--- config.mk ---
export PLATFORM = asap7
export DESIGN_NAME = matmul_seq_ctrl_flat
export DESIGN_NICKNAME = d
export VERILOG_FILES = /design/src/rtl/matmul_seq_ctrl_pkg.sv /design/src/rtl/matmul_seq_ctrl_if.sv /design/src/rtl/matmul_seq_ctrl_timer.sv /design/src/rtl/matmul_seq_ctrl.sv /design/src/flat_wrapper.sv
export SDC_FILE = /design/constraint.sdc
export NUM_CORES = 1
export LEC_CHECK = 0
export BUFFER_PORTS_ARGS = -buffer_cell BUFx2_ASAP7_75t_R
export CAP_MARGIN = 20
export CORE_AREA = 1 1 10.3 10.5
export CORNER = WC
export DETAILED_ROUTE_END_ITERATION = 6
export DIE_AREA = 0 0 11.3 11.5
export PLACE_DENSITY_LB_ADDON = 0.05
export SETUP_SLACK_MARGIN = 20.0
export SKIP_CTS_REPAIR_TIMING = 1
export SYNTH_ARGS = -nofsm -noshare
export SYNTH_HDL_FRONTEND = slang
export SYNTH_SLANG_ARGS = --single-unit
--- constraint.sdc ---
# times in ps, capacitances in fF
create_clock -name clk_i -period 540 [get_ports clk_i]
set_input_delay 0 -clock clk_i [delete_from_list [all_inputs] [get_ports clk_i]]
set_output_delay 0 -clock clk_i [all_outputs]
set_load 0.5 [all_outputs]
--- src/rtl/matmul_seq_ctrl_pkg.sv ---
// Shared types and defaults for the two-stage matrix-multiply sequencer.
package matmul_pkg;

   typedef enum logic [2:0] {
      ST_IDLE,
      ST_CLEAR,
      ST_S1_FEED,
      ST_S1_WAIT,
      ST_S1_WRITE,
      ST_S2_FEED,
      ST_S2_WAIT,
      ST_DONE
   } state_e;

   localparam logic [1:0] MODE_FULL = 2'b00;
   localparam logic [1:0] MODE_S1   = 2'b01;
   localparam logic [1:0] MODE_S2   = 2'b10;
   localparam logic [1:0] MODE_RSVD = 2'b11;

   localparam int ROWS_DEF    = 8;
   localparam int K_LEN_DEF   = 8;
   localparam int ADDR_W_DEF  = 3;
   localparam int TIMEOUT_DEF = 64;

endpackage

--- src/rtl/matmul_seq_ctrl_if.sv ---
// Host/datapath-facing signal bundle of the sequencer; slave is the sequencer side.
interface matmul_seq_ctrl_if #(
   parameter int ADDR_W = 3
);
   logic              start_i;
   logic              abort_i;
   logic [1:0]        mode_i;
   logic              mm1_done_i;
   logic              mm2_done_i;
   logic              en_o;
   logic              clear_o;
   logic              valid1_o;
   logic [ADDR_W-1:0] row_o;
   logic [ADDR_W-1:0] beat_o;
   logic              wr_temp_en_o;
   logic [ADDR_W-1:0] wr_temp_addr_o;
   logic              rd_temp_en_o;
   logic [ADDR_W-1:0] rd_temp_addr_o;
   logic              valid2_o;
   logic [1:0]        mode_o;
   logic              busy_o;
   logic              done_o;
   logic              err_o;

   modport slave (
      input  start_i, abort_i, mode_i, mm1_done_i, mm2_done_i,
      output en_o, clear_o, valid1_o, row_o, beat_o,
             wr_temp_en_o, wr_temp_addr_o, rd_temp_en_o, rd_temp_addr_o,
             valid2_o, mode_o, busy_o, done_o, err_o
   );

   modport master (
      output start_i, abort_i, mode_i, mm1_done_i, mm2_done_i,
      input  en_o, clear_o, valid1_o, row_o, beat_o,
             wr_temp_en_o, wr_temp_addr_o, rd_temp_en_o, rd_temp_addr_o,
             valid2_o, mode_o, busy_o, done_o, err_o
   );
endinterface

--- src/rtl/matmul_seq_ctrl_timer.sv ---
// Loadable wait-cycle counter; expired_o is high during the last allowed wait cycle.
module seq_wait_timer #(
   parameter int TIMEOUT = 64
) (
   input  logic clk_i,
   input  logic rst_i,
   input  logic load_i,
   input  logic en_i,
   output logic expired_o
);
   localparam int W = $clog2(TIMEOUT) + 1;

   logic [W-1:0] cnt_q;

   always_ff @(posedge clk_i) begin
      if (rst_i || load_i) begin
         cnt_q <= '0;
      end else if (en_i && !expired_o) begin
         cnt_q <= cnt_q + W'(1);
      end
   end

   assign expired_o = (cnt_q == W'(TIMEOUT - 1));

endmodule

--- src/rtl/matmul_seq_ctrl.sv ---
// Sequencer for the stage-1 / temp BRAM / stage-2 matrix-multiply datapath.
module matmul_seq_ctrl
   import matmul_pkg::*;
#(
   parameter int ROWS    = ROWS_DEF,
   parameter int K_LEN   = K_LEN_DEF,
   parameter int ADDR_W  = ADDR_W_DEF,
   parameter int TIMEOUT = TIMEOUT_DEF
) (
   input  logic             clk_i,
   input  logic             rst_i,
   matmul_seq_ctrl_if.slave bus
);
   localparam logic [ADDR_W-1:0] K_LAST = ADDR_W'(K_LEN - 1);
   localparam logic [ADDR_W-1:0] R_LAST = ADDR_W'(ROWS - 1);

   state_e            state_q, state_d;
   logic [ADDR_W-1:0] row_q, row_d;
   logic [ADDR_W-1:0] beat_q, beat_d;
   logic [ADDR_W-1:0] wr_addr_q, wr_addr_d;
   logic [ADDR_W-1:0] rd_addr_q, rd_addr_d;
   logic [1:0]        mode_q, mode_d;
   logic              err_q, err_d;
   logic              en_q, en_d;
   logic              clear_q, clear_d;
   logic              valid1_q, valid1_d;
   logic              wr_en_q, wr_en_d;
   logic              rd_en_q, rd_en_d;
   logic              busy_q, busy_d;
   logic              done_q, done_d;
   logic              valid2_q;
   logic              abort_clr;
   logic              tmr_load, tmr_en, tmr_expired;

   seq_wait_timer #(
      .TIMEOUT (TIMEOUT)
   ) u_timer (
      .clk_i     (clk_i),
      .rst_i     (rst_i),
      .load_i    (tmr_load),
      .en_i      (tmr_en),
      .expired_o (tmr_expired)
   );

   // Next-state and counter logic.
   always_comb begin
      state_d   = state_q;
      row_d     = row_q;
      beat_d    = beat_q;
      mode_d    = mode_q;
      err_d     = err_q;
      abort_clr = 1'b0;
      tmr_load  = 1'b0;
      tmr_en    = 1'b0;

      if (state_q != ST_IDLE && bus.abort_i) begin
         state_d   = ST_IDLE;
         row_d     = '0;
         beat_d    = '0;
         abort_clr = 1'b1;
      end else begin
         case (state_q)
            ST_IDLE: begin
               if (bus.start_i) begin
                  if (bus.mode_i == MODE_RSVD) begin
                     err_d = 1'b1;
                  end else begin
                     mode_d  = bus.mode_i;
                     err_d   = 1'b0;
                     row_d   = '0;
                     beat_d  = '0;
                     state_d = ST_CLEAR;
                  end
               end
            end
            ST_CLEAR: begin
               row_d   = '0;
               beat_d  = '0;
               state_d = (mode_q == MODE_S2) ? ST_S2_FEED : ST_S1_FEED;
            end
            ST_S1_FEED: begin
               if (beat_q == K_LAST) begin
                  beat_d   = '0;
                  tmr_load = 1'b1;
                  state_d  = ST_S1_WAIT;
               end else begin
                  beat_d = beat_q + ADDR_W'(1);
               end
            end
            ST_S1_WAIT: begin
               tmr_en = 1'b1;
               // A done arriving on the expiring cycle still counts as success.
               if (bus.mm1_done_i) begin
                  state_d = ST_S1_WRITE;
               end else if (tmr_expired) begin
                  err_d   = 1'b1;
                  row_d   = '0;
                  state_d = ST_IDLE;
               end
            end
            ST_S1_WRITE: begin
               beat_d = '0;
               if (row_q == R_LAST) begin
                  row_d   = '0;
                  state_d = (mode_q == MODE_S1) ? ST_DONE : ST_S2_FEED;
               end else begin
                  row_d   = row_q + ADDR_W'(1);
                  state_d = ST_S1_FEED;
               end
            end
            ST_S2_FEED: begin
               if (beat_q == R_LAST) begin
                  beat_d   = '0;
                  tmr_load = 1'b1;
                  state_d  = ST_S2_WAIT;
               end else begin
                  beat_d = beat_q + ADDR_W'(1);
               end
            end
            ST_S2_WAIT: begin
               tmr_en = 1'b1;
               if (bus.mm2_done_i) begin
                  state_d = ST_DONE;
               end else if (tmr_expired) begin
                  err_d   = 1'b1;
                  state_d = ST_IDLE;
               end
            end
            ST_DONE: begin
               state_d = ST_IDLE;
            end
            default: begin
               state_d = ST_IDLE;
            end
         endcase
      end
   end

   // Outputs are decoded from the state being entered so they can be registered.
   always_comb begin
      en_d      = 1'b0;
      clear_d   = abort_clr;
      valid1_d  = 1'b0;
      wr_en_d   = 1'b0;
      wr_addr_d = '0;
      rd_en_d   = 1'b0;
      rd_addr_d = '0;
      done_d    = 1'b0;
      busy_d    = (state_d != ST_IDLE);
      case (state_d)
         ST_CLEAR: begin
            en_d    = 1'b1;
            clear_d = 1'b1;
         end
         ST_S1_FEED: begin
            en_d     = 1'b1;
            valid1_d = 1'b1;
         end
         ST_S1_WAIT, ST_S2_WAIT: begin
            en_d = 1'b1;
         end
         ST_S1_WRITE: begin
            wr_en_d   = 1'b1;
            wr_addr_d = row_d;
            clear_d   = 1'b1;
         end
         ST_S2_FEED: begin
            en_d      = 1'b1;
            rd_en_d   = 1'b1;
            rd_addr_d = beat_d;
         end
         ST_DONE: begin
            done_d = 1'b1;
         end
         default: begin
         end
      endcase
   end

   always_ff @(posedge clk_i) begin
      if (rst_i) begin
         state_q   <= ST_IDLE;
         row_q     <= '0;
         beat_q    <= '0;
         wr_addr_q <= '0;
         rd_addr_q <= '0;
         mode_q    <= '0;
         err_q     <= 1'b0;
         en_q      <= 1'b0;
         clear_q   <= 1'b0;
         valid1_q  <= 1'b0;
         wr_en_q   <= 1'b0;
         rd_en_q   <= 1'b0;
         busy_q    <= 1'b0;
         done_q    <= 1'b0;
         valid2_q  <= 1'b0;
      end else begin
         state_q   <= state_d;
         row_q     <= row_d;
         beat_q    <= beat_d;
         wr_addr_q <= wr_addr_d;
         rd_addr_q <= rd_addr_d;
         mode_q    <= mode_d;
         err_q     <= err_d;
         en_q      <= en_d;
         clear_q   <= clear_d;
         valid1_q  <= valid1_d;
         wr_en_q   <= wr_en_d;
         rd_en_q   <= rd_en_d;
         busy_q    <= busy_d;
         done_q    <= done_d;
         valid2_q  <= rd_en_q;
      end
   end

   assign bus.en_o           = en_q;
   assign bus.clear_o        = clear_q;
   assign bus.valid1_o       = valid1_q;
   assign bus.row_o          = row_q;
   assign bus.beat_o         = beat_q;
   assign bus.wr_temp_en_o   = wr_en_q;
   assign bus.wr_temp_addr_o = wr_addr_q;
   assign bus.rd_temp_en_o   = rd_en_q;
   assign bus.rd_temp_addr_o = rd_addr_q;
   assign bus.valid2_o       = valid2_q;
   assign bus.mode_o         = mode_q;
   assign bus.busy_o         = busy_q;
   assign bus.done_o         = done_q;
   assign bus.err_o          = err_q;

endmodule

--- src/flat_wrapper.sv ---
// flat-port wrapper written by rule: the top's interface ports become plain ports
module matmul_seq_ctrl_flat import matmul_pkg::*;
#(
   parameter int ROWS    = ROWS_DEF,
   parameter int K_LEN   = K_LEN_DEF,
   parameter int ADDR_W  = ADDR_W_DEF,
   parameter int TIMEOUT = TIMEOUT_DEF
)
  (clk_i, rst_i, bus_start_i, bus_abort_i, bus_mode_i, bus_mm1_done_i, bus_mm2_done_i, bus_en_o, bus_clear_o, bus_valid1_o, bus_row_o, bus_beat_o, bus_wr_temp_en_o, bus_wr_temp_addr_o, bus_rd_temp_en_o, bus_rd_temp_addr_o, bus_valid2_o, bus_mode_o, bus_busy_o, bus_done_o, bus_err_o);
  matmul_seq_ctrl_if #(.ADDR_W(ADDR_W)) bus_i ();
  input  logic clk_i;
  input  logic rst_i;
  input wire logic [$bits(bus_i.start_i)-1:0] bus_start_i;
  input wire logic [$bits(bus_i.abort_i)-1:0] bus_abort_i;
  input wire logic [$bits(bus_i.mode_i)-1:0] bus_mode_i;
  input wire logic [$bits(bus_i.mm1_done_i)-1:0] bus_mm1_done_i;
  input wire logic [$bits(bus_i.mm2_done_i)-1:0] bus_mm2_done_i;
  output wire logic [$bits(bus_i.en_o)-1:0] bus_en_o;
  output wire logic [$bits(bus_i.clear_o)-1:0] bus_clear_o;
  output wire logic [$bits(bus_i.valid1_o)-1:0] bus_valid1_o;
  output wire logic [$bits(bus_i.row_o)-1:0] bus_row_o;
  output wire logic [$bits(bus_i.beat_o)-1:0] bus_beat_o;
  output wire logic [$bits(bus_i.wr_temp_en_o)-1:0] bus_wr_temp_en_o;
  output wire logic [$bits(bus_i.wr_temp_addr_o)-1:0] bus_wr_temp_addr_o;
  output wire logic [$bits(bus_i.rd_temp_en_o)-1:0] bus_rd_temp_en_o;
  output wire logic [$bits(bus_i.rd_temp_addr_o)-1:0] bus_rd_temp_addr_o;
  output wire logic [$bits(bus_i.valid2_o)-1:0] bus_valid2_o;
  output wire logic [$bits(bus_i.mode_o)-1:0] bus_mode_o;
  output wire logic [$bits(bus_i.busy_o)-1:0] bus_busy_o;
  output wire logic [$bits(bus_i.done_o)-1:0] bus_done_o;
  output wire logic [$bits(bus_i.err_o)-1:0] bus_err_o;
  assign bus_i.start_i = bus_start_i;
  assign bus_i.abort_i = bus_abort_i;
  assign bus_i.mode_i = bus_mode_i;
  assign bus_i.mm1_done_i = bus_mm1_done_i;
  assign bus_i.mm2_done_i = bus_mm2_done_i;
  assign bus_en_o = bus_i.en_o;
  assign bus_clear_o = bus_i.clear_o;
  assign bus_valid1_o = bus_i.valid1_o;
  assign bus_row_o = bus_i.row_o;
  assign bus_beat_o = bus_i.beat_o;
  assign bus_wr_temp_en_o = bus_i.wr_temp_en_o;
  assign bus_wr_temp_addr_o = bus_i.wr_temp_addr_o;
  assign bus_rd_temp_en_o = bus_i.rd_temp_en_o;
  assign bus_rd_temp_addr_o = bus_i.rd_temp_addr_o;
  assign bus_valid2_o = bus_i.valid2_o;
  assign bus_mode_o = bus_i.mode_o;
  assign bus_busy_o = bus_i.busy_o;
  assign bus_done_o = bus_i.done_o;
  assign bus_err_o = bus_i.err_o;
  matmul_seq_ctrl #(.ROWS(ROWS), .K_LEN(K_LEN), .ADDR_W(ADDR_W), .TIMEOUT(TIMEOUT)) u_core (.clk_i(clk_i), .rst_i(rst_i), .bus(bus_i));
endmodule
==> impl_metrics.prom, run 1 <==
# TYPE chip_impl_metric gauge
chip_impl_metric{name="final.setup.tns",unit="ps"} 0
chip_impl_info{name="cts_root_buf",value="BUFx2_ASAP7_75t_R"} 1
chip_impl_metric{name="synth-warning-count",unit=""} 1
chip_impl_metric{name="wire_length_of_the_first_global_routing_pass",unit="um"} 847
chip_impl_metric{name="detailroute.via_count",unit=""} 1918
chip_impl_info{name="whs_endpoint",value="u_core.bus.beat_o[0]$_SDFF_PP0_"} 1
chip_impl_metric{name="drt-initial-drc-count",unit=""} 31
chip_impl_info{name="crit_path_top_delay_cell",value="DFFHQNx1_ASAP7_75t_R"} 1
chip_impl_metric{name="detailed_place.area",unit="um^2"} 29.85
chip_impl_metric{name="routed_via_density",unit=""} 5.975
chip_impl_metric{name="holdPathStages",unit=""} 4
chip_impl_metric{name="layout.area.seq",unit="um^2"} 9.623
chip_impl_metric{name="syn-mean-instance-area",unit="um^2"} 0.1223
chip_impl_metric{name="power.static_leakage",unit="uW"} 0.3772
chip_impl_metric{name="wl_per_cell",unit="um"} 1.726
chip_impl_metric{name="area.growth.synth_to_final",unit="%"} 18.38
chip_impl_metric{name="utilization_after_layout",unit=""} 0.3655
chip_impl_metric{name="pin_count",unit=""} 31
chip_impl_metric{name="cts_buffer_depth",unit=""} 2
chip_impl_metric{name="buffer_and_inverter_count_on_the_worst_path",unit=""} 2
chip_impl_metric{name="fmax",unit="MHz"} 1961
chip_impl_info{name="worstSetupStartpointType",value="flip-flop"} 1
chip_impl_info{name="yosys-top-cells-area",value="DFFHQNx1_ASAP7_75t_R, AO21x1_ASAP7_75t_R, NAND2x1_ASAP7_75t_R, NOR2x1_ASAP7_75t_R, INVx1_ASAP7_75t_R"} 1
chip_impl_metric{name="placement_rows",unit=""} 34
chip_impl_info{name="timing.hold.worst.class",value="in2reg"} 1
chip_impl_metric{name="clock_latency_reported_for_the_late_side_of_the_worst_skew_pair",unit="ps"} 77
chip_impl_metric{name="finalCriticalPeriod",unit="ps"} 509.9
chip_impl_metric{name="initial_utilization",unit=""} 0.3087
chip_impl_metric{name="skew",unit="ps"} 8.508
chip_impl_metric{name="dieArea",unit="um^2"} 130.0
chip_impl_metric{name="grt.total_usage",unit=""} 0.05156
chip_impl_info{name="tritoncts",value="done"} 1
chip_impl_metric{name="synth_area",unit="um^2"} 26.17
chip_impl_metric{name="ys_seq_elements",unit=""} 33
chip_impl_metric{name="fillerInstances",unit=""} 417
chip_impl_metric{name="count_of_nets_after_finishing",unit=""} 261
chip_impl_metric{name="vdd_drop_max",unit="mV"} 1.527
chip_impl_metric{name="gr-usage-m2",unit=""} 0.1197
chip_impl_metric{name="cts.reportedPaths.clkPinSlew",unit="ps"} 52
chip_impl_metric{name="level_count_of_the_clock_h_tree",unit=""} 2
chip_impl_metric{name="timing.reg2reg.setup_slack",unit="ps"} 30
chip_impl_metric{name="drt-total-wl",unit="um"} 554
chip_impl_metric{name="slew_headroom",unit=""} 0.5702
chip_impl_metric{name="final_design_area_no_fill",unit="um^2"} 30.98
chip_impl_metric{name="synthSimpleGateAreaFrac",unit=""} 0.3214
chip_impl_metric{name="numPortBuffers",unit=""} 30
chip_impl_metric{name="async_reset_ff_frac",unit=""} 0
chip_impl_metric{name="cts_inserted_buffers",unit=""} 5
chip_impl_metric{name="cap_violations",unit=""} 0
chip_impl_metric{name="synth_seq_area_share",unit=""} 0.3677
chip_impl_info{name="rr_endpoint",value="u_core.u_timer.cnt_q[4]$_SDFFE_PP0P_"} 1
chip_impl_info{name="combinational_family_with_the_most_area_after_synthesis",value="simple AND/OR/NAND/NOR gates"} 1
chip_impl_metric{name="timing.final.setup_violations",unit=""} 0
chip_impl_metric{name="grt_pass1_vias",unit=""} 1777
chip_impl_metric{name="synth_fp_nets",unit=""} 222
chip_impl_info{name="grt.busiest_layer",value="M2"} 1
chip_impl_metric{name="chipHeight",unit="um"} 11.50
chip_impl_metric{name="synthCells",unit=""} 214
chip_impl_metric{name="dpl.hpwl",unit="um"} 425.6
chip_impl_info{name="end_kind",value="flip-flop"} 1
chip_impl_metric{name="grt_use_m3",unit=""} 0.1016
chip_impl_metric{name="timing.critical_path.arrival",unit="ps"} 564
chip_impl_metric{name="synth_largest_type_area_fraction",unit=""} 0.3677
chip_impl_metric{name="timing.critical_path.depth",unit=""} 7
chip_impl_metric{name="multi_input_gate_area_in_the_final_layout",unit="um^2"} 13.95
chip_impl_metric{name="post_synth_num_cell_types",unit=""} 39
chip_impl_metric{name="finalWeightedCongestion",unit=""} 0.5349
chip_impl_metric{name="antenna_left",unit=""} 0
chip_impl_info{name="top_flip_flop_cell_by_instance_count_after_synthesis",value="DFFHQNx1_ASAP7_75t_R"} 1
chip_impl_metric{name="rr_worst_depth",unit=""} 7
chip_impl_metric{name="drc_markers",unit=""} 0
chip_impl_metric{name="cpPeakStageDelay",unit="ps"} 129
chip_impl_metric{name="measured_slew_at_the_worst_slew_check_pin",unit="ps"} 137.5
chip_impl_metric{name="cts_sinks",unit=""} 33
chip_impl_info{name="path_cells",value="BUFx2 > OR2x2 > OR4x1 > BUFx2 > OR4x1 > NAND2x1 > AND3x1"} 1
chip_impl_metric{name="post_synth_xor_area_fraction",unit=""} 0.01281
chip_impl_metric{name="final_max_slew_viol_count",unit=""} 0
chip_impl_info{name="critPathTopFamily",value="simple AND/OR/NAND/NOR gates"} 1
chip_impl_metric{name="drtPass1Iterations",unit=""} 4
chip_impl_metric{name="overflow",unit=""} 0
chip_impl_metric{name="grt.m4_usage",unit=""} 0.01863
chip_impl_metric{name="post_synthesis_compound_gate_area_fraction",unit=""} 0.1989
chip_impl_info{name="netlist.top_cell.by_area",value="DFFHQNx1_ASAP7_75t_R"} 1
chip_impl_metric{name="power_density",unit="nW/um^2"} 6633
chip_impl_metric{name="fin_crit_sh",unit=""} 0.9442
chip_impl_metric{name="core_area",unit="um^2"} 84.77
chip_impl_metric{name="die_width",unit="um"} 11.30
chip_impl_info{name="unrepaired_setup_endpoints_after_global_routing",value="no"} 1
chip_impl_metric{name="crit_path_max_fanout",unit=""} 7
chip_impl_info{name="critical_path.reg2reg.startpoint",value="u_core.state_q[1]$_SDFF_PP0_"} 1
chip_impl_info{name="hold_start",value="rst_i"} 1
chip_impl_metric{name="finalHoldViolCount",unit=""} 0
chip_impl_info{name="outcome",value="finished, final reports clean"} 1
chip_impl_metric{name="final_layout_size_suffix_gt1_frac",unit=""} 0.3360
chip_impl_metric{name="cp.required",unit="ps"} 594
chip_impl_metric{name="finalPower",unit="uW"} 205.5
chip_impl_metric{name="grt_max_degree",unit=""} 16
chip_impl_metric{name="insertedDiodeCount",unit=""} 0
chip_impl_metric{name="synth_fa_ha_area_frac",unit=""} 0
chip_impl_info{name="timing.setup.critical_path_class",value="reg2reg"} 1
[logic make-up (layout without fill, tap and decap cells)]
family,Yosys count,count (layout)
buffers and inverters,47,86
XOR/XNOR,2,2
AND/OR/NAND/NOR,87,87
AO/OA/AOI/OAI,45,45
flip-flops,33,33
[sequential cells by signal (all words and copies together) (netlist names)]
register                   count
u_core.bus.beat_o              3
u_core.bus.busy_o              1
u_core.bus.clear_o             1
u_core.bus.done_o              1
u_core.bus.en_o                1
u_core.bus.err_o               1
u_core.bus.mode_o              2
u_core.bus.rd_temp_addr_o      3
u_core.bus.rd_temp_en_o        1
u_core.bus.row_o               3
u_core.bus.valid1_o            1
u_core.bus.valid2_o            1
u_core.bus.wr_temp_addr_o      3
u_core.bus.wr_temp_en_o        1
u_core.state_q                 3
u_core.u_timer.cnt_q           7
[worst register-to-register path, stage delays in order (launching register included)]
cell                  delay (ps)
DFFHQNx1_ASAP7_75t_R         129
BUFx2_ASAP7_75t_R             65
OR2x2_ASAP7_75t_R             48
OR4x1_ASAP7_75t_R             77
BUFx2_ASAP7_75t_R             43
OR4x1_ASAP7_75t_R             67
NAND2x1_ASAP7_75t_R           20
AND3x1_ASAP7_75t_R            39
[cell usage after synthesis (all sizes together), types with 2 or more instances]
library cell / n
INV: 35
DFFHQN: 33
NOR2: 18
AND3: 17
AO21: 17
NAND2: 17
BUF: 12
OR3: 9
AND2: 6
OA21: 6
OAI21: 6
OR2: 6
OA211: 5
OR4: 5
NOR3: 3
AND4: 2
AO221: 2
AO222: 2
AOI221: 2
NAND3: 2
[routing by layer]
metal,wire (um),part of all wire,vias to the layer above
M3,266,0.48,102
M7,0,0,-
M6,0,0,0
M1,-,-,791
M2,232,0.42,1006
M4,42,0.076,19
M5,13,0.023,0
[cell usage in the layout (no fill, tap or decap), drive strengths merged]
master	Yosys	routed
NAND2	17	17
BUF	12	51
AO222	2	2
OR3	9	9
AOI21	1	1
NOR3	3	3
AND4	2	2
INV	35	35
DFFHQN	33	33
XOR2	1	1
AO31	1	1
AO221	2	2
AOI221	2	2
OAI21	6	6
AND2	6	6
OR5	1	1
AO21	17	17
OA21	6	6
OA211	5	5
OR4	5	5
AO32	1	1
XNOR2	1	1
AND3	17	17
OR2	6	6
AND5	1	1
OA222	1	1
AO22	1	1
NAND3	2	2
NOR2	18	18
[power breakdown]
group,internal [uW],switching [uW],leakage (uW)
sequential,70.6,6.32,0.0850
clock,11.4,18.9,0.00754
combinational,44.8,53.1,0.285
[worst max-delay path by stage]
stage	startpoint	end	slack, ps
after floorplan	u_core.state_q[1]$_SDFF_PP0_	u_core.u_timer.cnt_q[5]$_SDFFE_PP0P_	62
after global placement	u_core.state_q[1]$_SDFF_PP0_	u_core.u_timer.cnt_q[5]$_SDFFE_PP0P_	46
after detailed placement	u_core.state_q[1]$_SDFF_PP0_	u_core.u_timer.cnt_q[4]$_SDFFE_PP0P_	43
after CTS	u_core.state_q[1]$_SDFF_PP0_	u_core.u_timer.cnt_q[4]$_SDFFE_PP0P_	36
after global routing	u_core.state_q[1]$_SDFF_PP0_	u_core.u_timer.cnt_q[4]$_SDFFE_PP0P_	20
final	u_core.state_q[1]$_SDFF_PP0_	u_core.u_timer.cnt_q[4]$_SDFFE_PP0P_	30
[area by class of cell]
cell class              instances  area share
clock buffers                   7     0.01788
inverters                      35     0.05082
multi-input cells             134      0.4504
flip-flops and latches         33      0.3106
well taps                      68     0.06400
repair buffers                 44      0.1064
[stage by stage]
step                worst slack (ps)  hold WS [ps]  std cells
finish                         30.12         3.710        321
floorplan                      61.92         24.35        214
global route                   20.18        0.7930        321
CTS                            35.75        -40.50        313
detailed placement             43.44         50.69        306
global placement               45.86         52.04        306
Note: power is estimated with default switching activity, not from simulation.
==> run 2: changes to the inputs <==
--- a/config.mk
+++ b/config.mk
@@ -7,10 +7,10 @@
 export LEC_CHECK = 0
 export BUFFER_PORTS_ARGS = -buffer_cell BUFx2_ASAP7_75t_R
 export CAP_MARGIN = 20
-export CORE_AREA = 1 1 10.3 10.5
+export CORE_AREA = 1 1 7.9 8.1
 export CORNER = WC
 export DETAILED_ROUTE_END_ITERATION = 6
-export DIE_AREA = 0 0 11.3 11.5
+export DIE_AREA = 0 0 8.9 9.1
 export PLACE_DENSITY_LB_ADDON = 0.05
 export SETUP_SLACK_MARGIN = 20.0
 export SKIP_CTS_REPAIR_TIMING = 1
==> impl_metrics.prom, run 2 (synthesis gave the netlist of run 1 again) <==
# TYPE chip_impl_metric gauge
chip_impl_metric{name="grt.total_usage",unit=""} 0.07499
chip_impl_info{name="end_kind",value="flip-flop"} 1
chip_impl_metric{name="multi_input_gate_area_in_the_final_layout",unit="um^2"} 13.95
chip_impl_metric{name="numPortBuffers",unit=""} 30
chip_impl_metric{name="cts_inserted_buffers",unit=""} 5
chip_impl_metric{name="drt-initial-drc-count",unit=""} 43
chip_impl_metric{name="slew_headroom",unit=""} 0.5731
chip_impl_metric{name="antenna_left",unit=""} 0
chip_impl_info{name="worstSetupStartpointType",value="flip-flop"} 1
chip_impl_metric{name="insertedDiodeCount",unit=""} 0
chip_impl_metric{name="grt_pass1_vias",unit=""} 1719
chip_impl_metric{name="finalCriticalPeriod",unit="ps"} 496.1
chip_impl_metric{name="measured_slew_at_the_worst_slew_check_pin",unit="ps"} 136.6
chip_impl_metric{name="timing.final.setup_violations",unit=""} 0
chip_impl_metric{name="detailroute.via_count",unit=""} 1892
chip_impl_metric{name="level_count_of_the_clock_h_tree",unit=""} 2
chip_impl_metric{name="routed_via_density",unit=""} 6.183
chip_impl_info{name="cts_root_buf",value="BUFx2_ASAP7_75t_R"} 1
chip_impl_metric{name="wl_m2",unit="um"} 174
chip_impl_info{name="tritoncts",value="done"} 1
chip_impl_metric{name="chipHeight",unit="um"} 9.100
chip_impl_metric{name="dpl.hpwl",unit="um"} 364.6
chip_impl_metric{name="clock_latency_reported_for_the_late_side_of_the_worst_skew_pair",unit="ps"} 76
chip_impl_metric{name="fin_crit_sh",unit=""} 0.9187
chip_impl_metric{name="dp_slack",unit="ps"} 35.41
chip_impl_metric{name="pin_count",unit=""} 31
chip_impl_info{name="regMostFlops",value="u_core.u_timer.cnt_q"} 1
chip_impl_metric{name="power_density",unit="nW/um^2"} 6588
chip_impl_metric{name="dieArea",unit="um^2"} 80.99
chip_impl_metric{name="grt_max_degree",unit=""} 16
chip_impl_info{name="mostFrequentLayoutCells",value="BUFx2_ASAP7_75t_R, INVx1_ASAP7_75t_R, DFFHQNx1_ASAP7_75t_R"} 1
chip_impl_metric{name="largest_register_ff_count",unit=""} 7
chip_impl_info{name="unrepaired_setup_endpoints_after_global_routing",value="no"} 1
chip_impl_metric{name="area.growth.synth_to_final",unit="%"} 16.60
chip_impl_metric{name="p_switching",unit="uW"} 75.11
chip_impl_metric{name="fmax",unit="MHz"} 2016
chip_impl_metric{name="vdd_drop_max",unit="mV"} 1.536
chip_impl_metric{name="cap_violations",unit=""} 0
chip_impl_info{name="layout_commonest_cell",value="BUFx2_ASAP7_75t_R"} 1
chip_impl_metric{name="final_layout_size_suffix_gt1_frac",unit=""} 0.3386
chip_impl_metric{name="fillerInstances",unit=""} 267
chip_impl_metric{name="p_clk_frac",unit=""} 0.151
chip_impl_metric{name="final_max_slew_viol_count",unit=""} 0
chip_impl_metric{name="drt-total-wl",unit="um"} 467
chip_impl_metric{name="worst_slack",unit="ps"} 43.91
chip_impl_metric{name="share_seq_of_total_power",unit=""} 0.380
chip_impl_metric{name="cts_buffer_depth",unit=""} 2
chip_impl_metric{name="placement_rows",unit=""} 26
chip_impl_metric{name="drc_markers",unit=""} 0
chip_impl_info{name="timing.hold.worst.class",value="in2reg"} 1
chip_impl_metric{name="finalWeightedCongestion",unit=""} 0.5081
chip_impl_metric{name="die_width",unit="um"} 8.900
chip_impl_metric{name="initial_utilization",unit=""} 0.5436
chip_impl_metric{name="wire_length_of_the_first_global_routing_pass",unit="um"} 768
chip_impl_metric{name="crit_path_max_fanout",unit=""} 7
chip_impl_metric{name="overflow",unit=""} 0
chip_impl_metric{name="cts.reportedPaths.clkPinSlew",unit="ps"} 47
chip_impl_info{name="timing.setup.critical_path_class",value="reg2reg"} 1
chip_impl_metric{name="count_of_nets_after_finishing",unit=""} 261
chip_impl_metric{name="power.static_leakage",unit="uW"} 0.3766
chip_impl_metric{name="pwr-share-comb",unit=""} 0.469
chip_impl_metric{name="wl_m4",unit="um"} 48
chip_impl_metric{name="layout.area.seq",unit="um^2"} 9.623
chip_impl_info{name="outcome",value="finished, final reports clean"} 1
chip_impl_metric{name="intPower",unit="uW"} 125.6
chip_impl_metric{name="cts_sinks",unit=""} 33
chip_impl_metric{name="skew",unit="ps"} 7.569
chip_impl_metric{name="wl_per_cell",unit="um"} 1.526
chip_impl_metric{name="power.share.switching",unit=""} 0.3736
chip_impl_metric{name="core_area",unit="um^2"} 48.14
chip_impl_metric{name="drtPass1Iterations",unit=""} 3
chip_impl_metric{name="m3_wirelength",unit="um"} 232
chip_impl_metric{name="cp.required",unit="ps"} 595
chip_impl_metric{name="timing.critical_path.arrival",unit="ps"} 551
chip_impl_metric{name="finalHoldViolCount",unit=""} 0
chip_impl_metric{name="final.setup.tns",unit="ps"} 0
==> run 2: path summary, 6_finish.rpt <==
kind                                 startpoint                                 endpoint  slack [ps]  cells past startpoint
max                u_core.state_q[1]$_SDFF_PP0_  u_core.bus.rd_temp_addr_o[0]$_SDFF_PP0_          44                      7
min                                       rst_i          u_core.bus.beat_o[0]$_SDFF_PP0_           5                      4
max reg2reg        u_core.state_q[1]$_SDFF_PP0_  u_core.bus.rd_temp_addr_o[0]$_SDFF_PP0_          44                      7
min reg2reg  u_core.bus.rd_temp_en_o$_SDFF_PP0_           u_core.bus.valid2_o$_SDFF_PP0_          81                      1
==> run 2: metal layers <==
layer  vias up  GRT usage  share of wire
M7           -          0              0
M6           0          0              0
M5           0    0.02326          0.026
M4          13    0.03340           0.10
M3          98     0.1543           0.50
M2         988     0.1530           0.37
M1         793          -              -
==> run 2: through the flow <==
stage	power, uW	util	instances	instance area (um^2)	hold slack, ps
after detailed placement	170.9	0.6057	288	29.16	46.82
after floorplan	161.6	-	214	26.17	24.35
final	201.0	0.6339	306	30.52	4.837
after global placement	170.4	0.6057	288	29.16	47.58
after CTS	199.7	0.6187	296	29.79	-43.86
after global routing	208.3	0.6339	306	30.52	7.414
==> run 2: cell type report <==
type,instances,area share
Sequential cell,33,0.3153
Clock buffer,7,0.01816
Clock inverter,1,0.002389
Multi-Input combinational cell,134,0.4572
Tap cell,52,0.04969
Inverter,35,0.05160
Timing Repair Buffer,44,0.1056
==> run 2: worst max-delay path, cell delays in order, from the launching register on <==
cell	delay (ps)
DFFHQNx1_ASAP7_75t_R	124
INVx1_ASAP7_75t_R	63
AND3x1_ASAP7_75t_R	66
AOI221x1_ASAP7_75t_R	40
AO21x1_ASAP7_75t_R	54
OR3x2_ASAP7_75t_R	70
INVx3_ASAP7_75t_R	16
AND3x2_ASAP7_75t_R	40
==> run 2: power by group through the flow <==
stage	clock (uW)	combinational (uW)	sequential [uW]
detailed placement	0	91.8	79.2
CTS	31.1	92.1	76.5
global route	32.8	98.6	76.9
global placement	0	91.3	79.1
finish	30.3	94.3	76.4
floorplan	0	84.2	77.4
==> run 3: changes to the inputs <==
--- a/config.mk
+++ b/config.mk
@@ -11,7 +11,8 @@
 export CORNER = WC
 export DETAILED_ROUTE_END_ITERATION = 6
 export DIE_AREA = 0 0 8.9 9.1
-export PLACE_DENSITY_LB_ADDON = 0.05
+export PLACE_DENSITY = 0.9
+export REMOVE_ABC_BUFFERS = 1
 export SETUP_SLACK_MARGIN = 20.0
 export SKIP_CTS_REPAIR_TIMING = 1
 export SYNTH_ARGS = -nofsm -noshare
==> impl_metrics.prom, run 3 (synthesis gave the netlist of run 1 again) <==
# TYPE chip_impl_metric gauge
chip_impl_metric{name="wire_length_of_the_first_global_routing_pass",unit="um"} 789
chip_impl_metric{name="largest_register_ff_count",unit=""} 7
chip_impl_info{name="crit_path_top_delay_cell",value="DFFHQNx1_ASAP7_75t_R"} 1
chip_impl_metric{name="finalWeightedCongestion",unit=""} 0.4964
chip_impl_metric{name="routed_via_density",unit=""} 6.549
chip_impl_info{name="cts_root_buf",value="BUFx2_ASAP7_75t_R"} 1
chip_impl_metric{name="chipHeight",unit="um"} 9.100
chip_impl_metric{name="finalCriticalPeriod",unit="ps"} 498.9
chip_impl_info{name="outcome",value="finished, final reports clean"} 1
chip_impl_info{name="hold_start",value="rst_i"} 1
chip_impl_metric{name="die_width",unit="um"} 8.900
chip_impl_metric{name="drtPass1Iterations",unit=""} 4
chip_impl_metric{name="clock_latency_reported_for_the_late_side_of_the_worst_skew_pair",unit="ps"} 76
chip_impl_metric{name="timing.reg2reg.setup_slack",unit="ps"} 41
chip_impl_metric{name="dieArea",unit="um^2"} 80.99
chip_impl_info{name="path_cells",value="BUFx2 > AND3x1 > AOI221x1 > AO21x1 > OR3x2 > INVx3 > AND3x2"} 1
chip_impl_metric{name="cpPeakStageDelay",unit="ps"} 139
chip_impl_metric{name="skew",unit="ps"} 7.377
chip_impl_info{name="critical_path.reg2reg.startpoint",value="u_core.state_q[0]$_SDFF_PP0_"} 1
chip_impl_metric{name="numPortBuffers",unit=""} 30
chip_impl_metric{name="area.growth.synth_to_final",unit="%"} 16.88
chip_impl_metric{name="cts_sinks",unit=""} 33
chip_impl_metric{name="final_max_slew_viol_count",unit=""} 0
chip_impl_metric{name="power.static_leakage",unit="uW"} 0.3783
chip_impl_metric{name="detailroute.via_count",unit=""} 2004
chip_impl_metric{name="slew_headroom",unit=""} 0.5787
chip_impl_metric{name="finalPower",unit="uW"} 204.1
chip_impl_metric{name="grt_pass1_vias",unit=""} 1780
chip_impl_metric{name="drt-total-wl",unit="um"} 493
chip_impl_metric{name="holdPathStages",unit=""} 4
chip_impl_metric{name="vdd_drop_max",unit="mV"} 1.843
chip_impl_metric{name="placement_rows",unit=""} 26
chip_impl_metric{name="insertedDiodeCount",unit=""} 0
chip_impl_info{name="tritoncts",value="done"} 1
chip_impl_metric{name="count_of_nets_after_finishing",unit=""} 261
chip_impl_metric{name="final_layout_size_suffix_gt1_frac",unit=""} 0.3425
chip_impl_metric{name="antenna_left",unit=""} 0
chip_impl_metric{name="level_count_of_the_clock_h_tree",unit=""} 2
chip_impl_metric{name="cts_inserted_buffers",unit=""} 5
chip_impl_metric{name="timing.final.setup_violations",unit=""} 0
chip_impl_metric{name="cp.required",unit="ps"} 596
chip_impl_info{name="worstSetupStartpointType",value="flip-flop"} 1
chip_impl_metric{name="pin_count",unit=""} 31
chip_impl_metric{name="utilization_after_layout",unit=""} 0.6354
chip_impl_info{name="regMostFlops",value="u_core.u_timer.cnt_q"} 1
chip_impl_info{name="timing.hold.worst.class",value="in2reg"} 1
chip_impl_metric{name="overflow",unit=""} 0
chip_impl_info{name="unrepaired_setup_endpoints_after_global_routing",value="no"} 1
chip_impl_metric{name="grt.total_usage",unit=""} 0.07805
chip_impl_metric{name="cts_buffer_depth",unit=""} 2
chip_impl_info{name="mostFrequentLayoutCells",value="BUFx2_ASAP7_75t_R, INVx1_ASAP7_75t_R, DFFHQNx1_ASAP7_75t_R"} 1
chip_impl_metric{name="grt_max_degree",unit=""} 11
chip_impl_metric{name="rr_worst_depth",unit=""} 7
chip_impl_info{name="rr_endpoint",value="u_core.bus.rd_temp_addr_o[0]$_SDFF_PP0_"} 1
chip_impl_metric{name="timing.hold.ws",unit="ps"} 6.812
chip_impl_metric{name="finalHoldViolCount",unit=""} 0
chip_impl_metric{name="power_density",unit="nW/um^2"} 6672
chip_impl_metric{name="drt-initial-drc-count",unit=""} 47
chip_impl_metric{name="measured_slew_at_the_worst_slew_check_pin",unit="ps"} 134.8
chip_impl_metric{name="cap_violations",unit=""} 0
chip_impl_metric{name="core_area",unit="um^2"} 48.14
chip_impl_metric{name="crit_path_max_fanout",unit=""} 8
chip_impl_metric{name="timing.critical_path.arrival",unit="ps"} 555
chip_impl_metric{name="fin_crit_sh",unit=""} 0.9238
chip_impl_metric{name="dpl.hpwl",unit="um"} 394.9
chip_impl_metric{name="drc_markers",unit=""} 0
chip_impl_info{name="timing.setup.critical_path_class",value="reg2reg"} 1
chip_impl_info{name="whs_endpoint",value="u_core.bus.beat_o[0]$_SDFF_PP0_"} 1
chip_impl_metric{name="fmax",unit="MHz"} 2005
chip_impl_metric{name="initial_utilization",unit=""} 0.5436
chip_impl_metric{name="final.setup.tns",unit="ps"} 0
chip_impl_metric{name="cts.reportedPaths.clkPinSlew",unit="ps"} 45
chip_impl_info{name="layout_commonest_cell",value="BUFx2_ASAP7_75t_R"} 1
chip_impl_info{name="end_kind",value="flip-flop"} 1
chip_impl_metric{name="wl_per_cell",unit="um"} 1.611
run 3: cell types whose count changed in the layout (fill, tap and decap cells not counted):
cell	change
BUFx3_ASAP7_75t_R	-1
BUFx6f_ASAP7_75t_R	+1
DFFHQNx1_ASAP7_75t_R	-1
DFFHQNx2_ASAP7_75t_R	+1
run 3: final cells by class:
class / instances / area, um^2
clock buffer: 7 / 0.5540
timing repair buffer: 44 / 3.281
clock inverter: 1 / 0.07290
sequential: 33 / 9.637
fill: 269 / 17.55
inverter: 35 / 1.575
multi-input combinational: 134 / 13.95
tap: 52 / 1.516
run 3: per-layer routing:
metal  GRT usage  up-vias  routed length, um
M2        0.1639     1036                169
M1             -      791                  -
M4       0.03289       20                 67
M3        0.1608      157                245
M6             0        0                  0
M7             0        -                  0
M5       0.02049        0                 11
run 3: worst max-delay path, delay by kind of cell (launching register included):
kind	cells	cell delay, ps
AOI/OAI and AO/OA	2	94
buffers and inverters	2	81
DFF	1	139
and+or+nand+nor	3	163
run 3: worst max path at each step:
stage,startpoint,endpoint,slack [ps]
floorplan,u_core.state_q[2]$_SDFF_PP0_,u_core.bus.rd_temp_addr_o[0]$_SDFF_PP0_,12
global placement,u_core.state_q[2]$_SDFF_PP0_,u_core.u_timer.cnt_q[4]$_SDFFE_PP0P_,45
detailed placement,u_core.state_q[2]$_SDFF_PP0_,u_core.u_timer.cnt_q[4]$_SDFFE_PP0P_,39
CTS,u_core.state_q[2]$_SDFF_PP0_,u_core.u_timer.cnt_q[4]$_SDFFE_PP0P_,35
global route,u_core.state_q[0]$_SDFF_PP0_,u_core.bus.rd_temp_addr_o[0]$_SDFF_PP0_,26
finish,u_core.state_q[0]$_SDFF_PP0_,u_core.bus.rd_temp_addr_o[0]$_SDFF_PP0_,41
run 3: power by group:
part           switching, uW  total, uW  internal, uW
combinational           49.7       94.5          44.5
sequential              8.40       79.2          70.7
clock                   18.4       30.4          12.0
run 3: stage by stage:
step	worst slack (ps)	area (um^2)	instances
global route	26.06	30.59	306
floorplan	12.28	25.15	202
detailed placement	39.40	29.36	290
CTS	34.88	29.99	298
global placement	44.69	29.36	290
finish	41.15	30.59	306
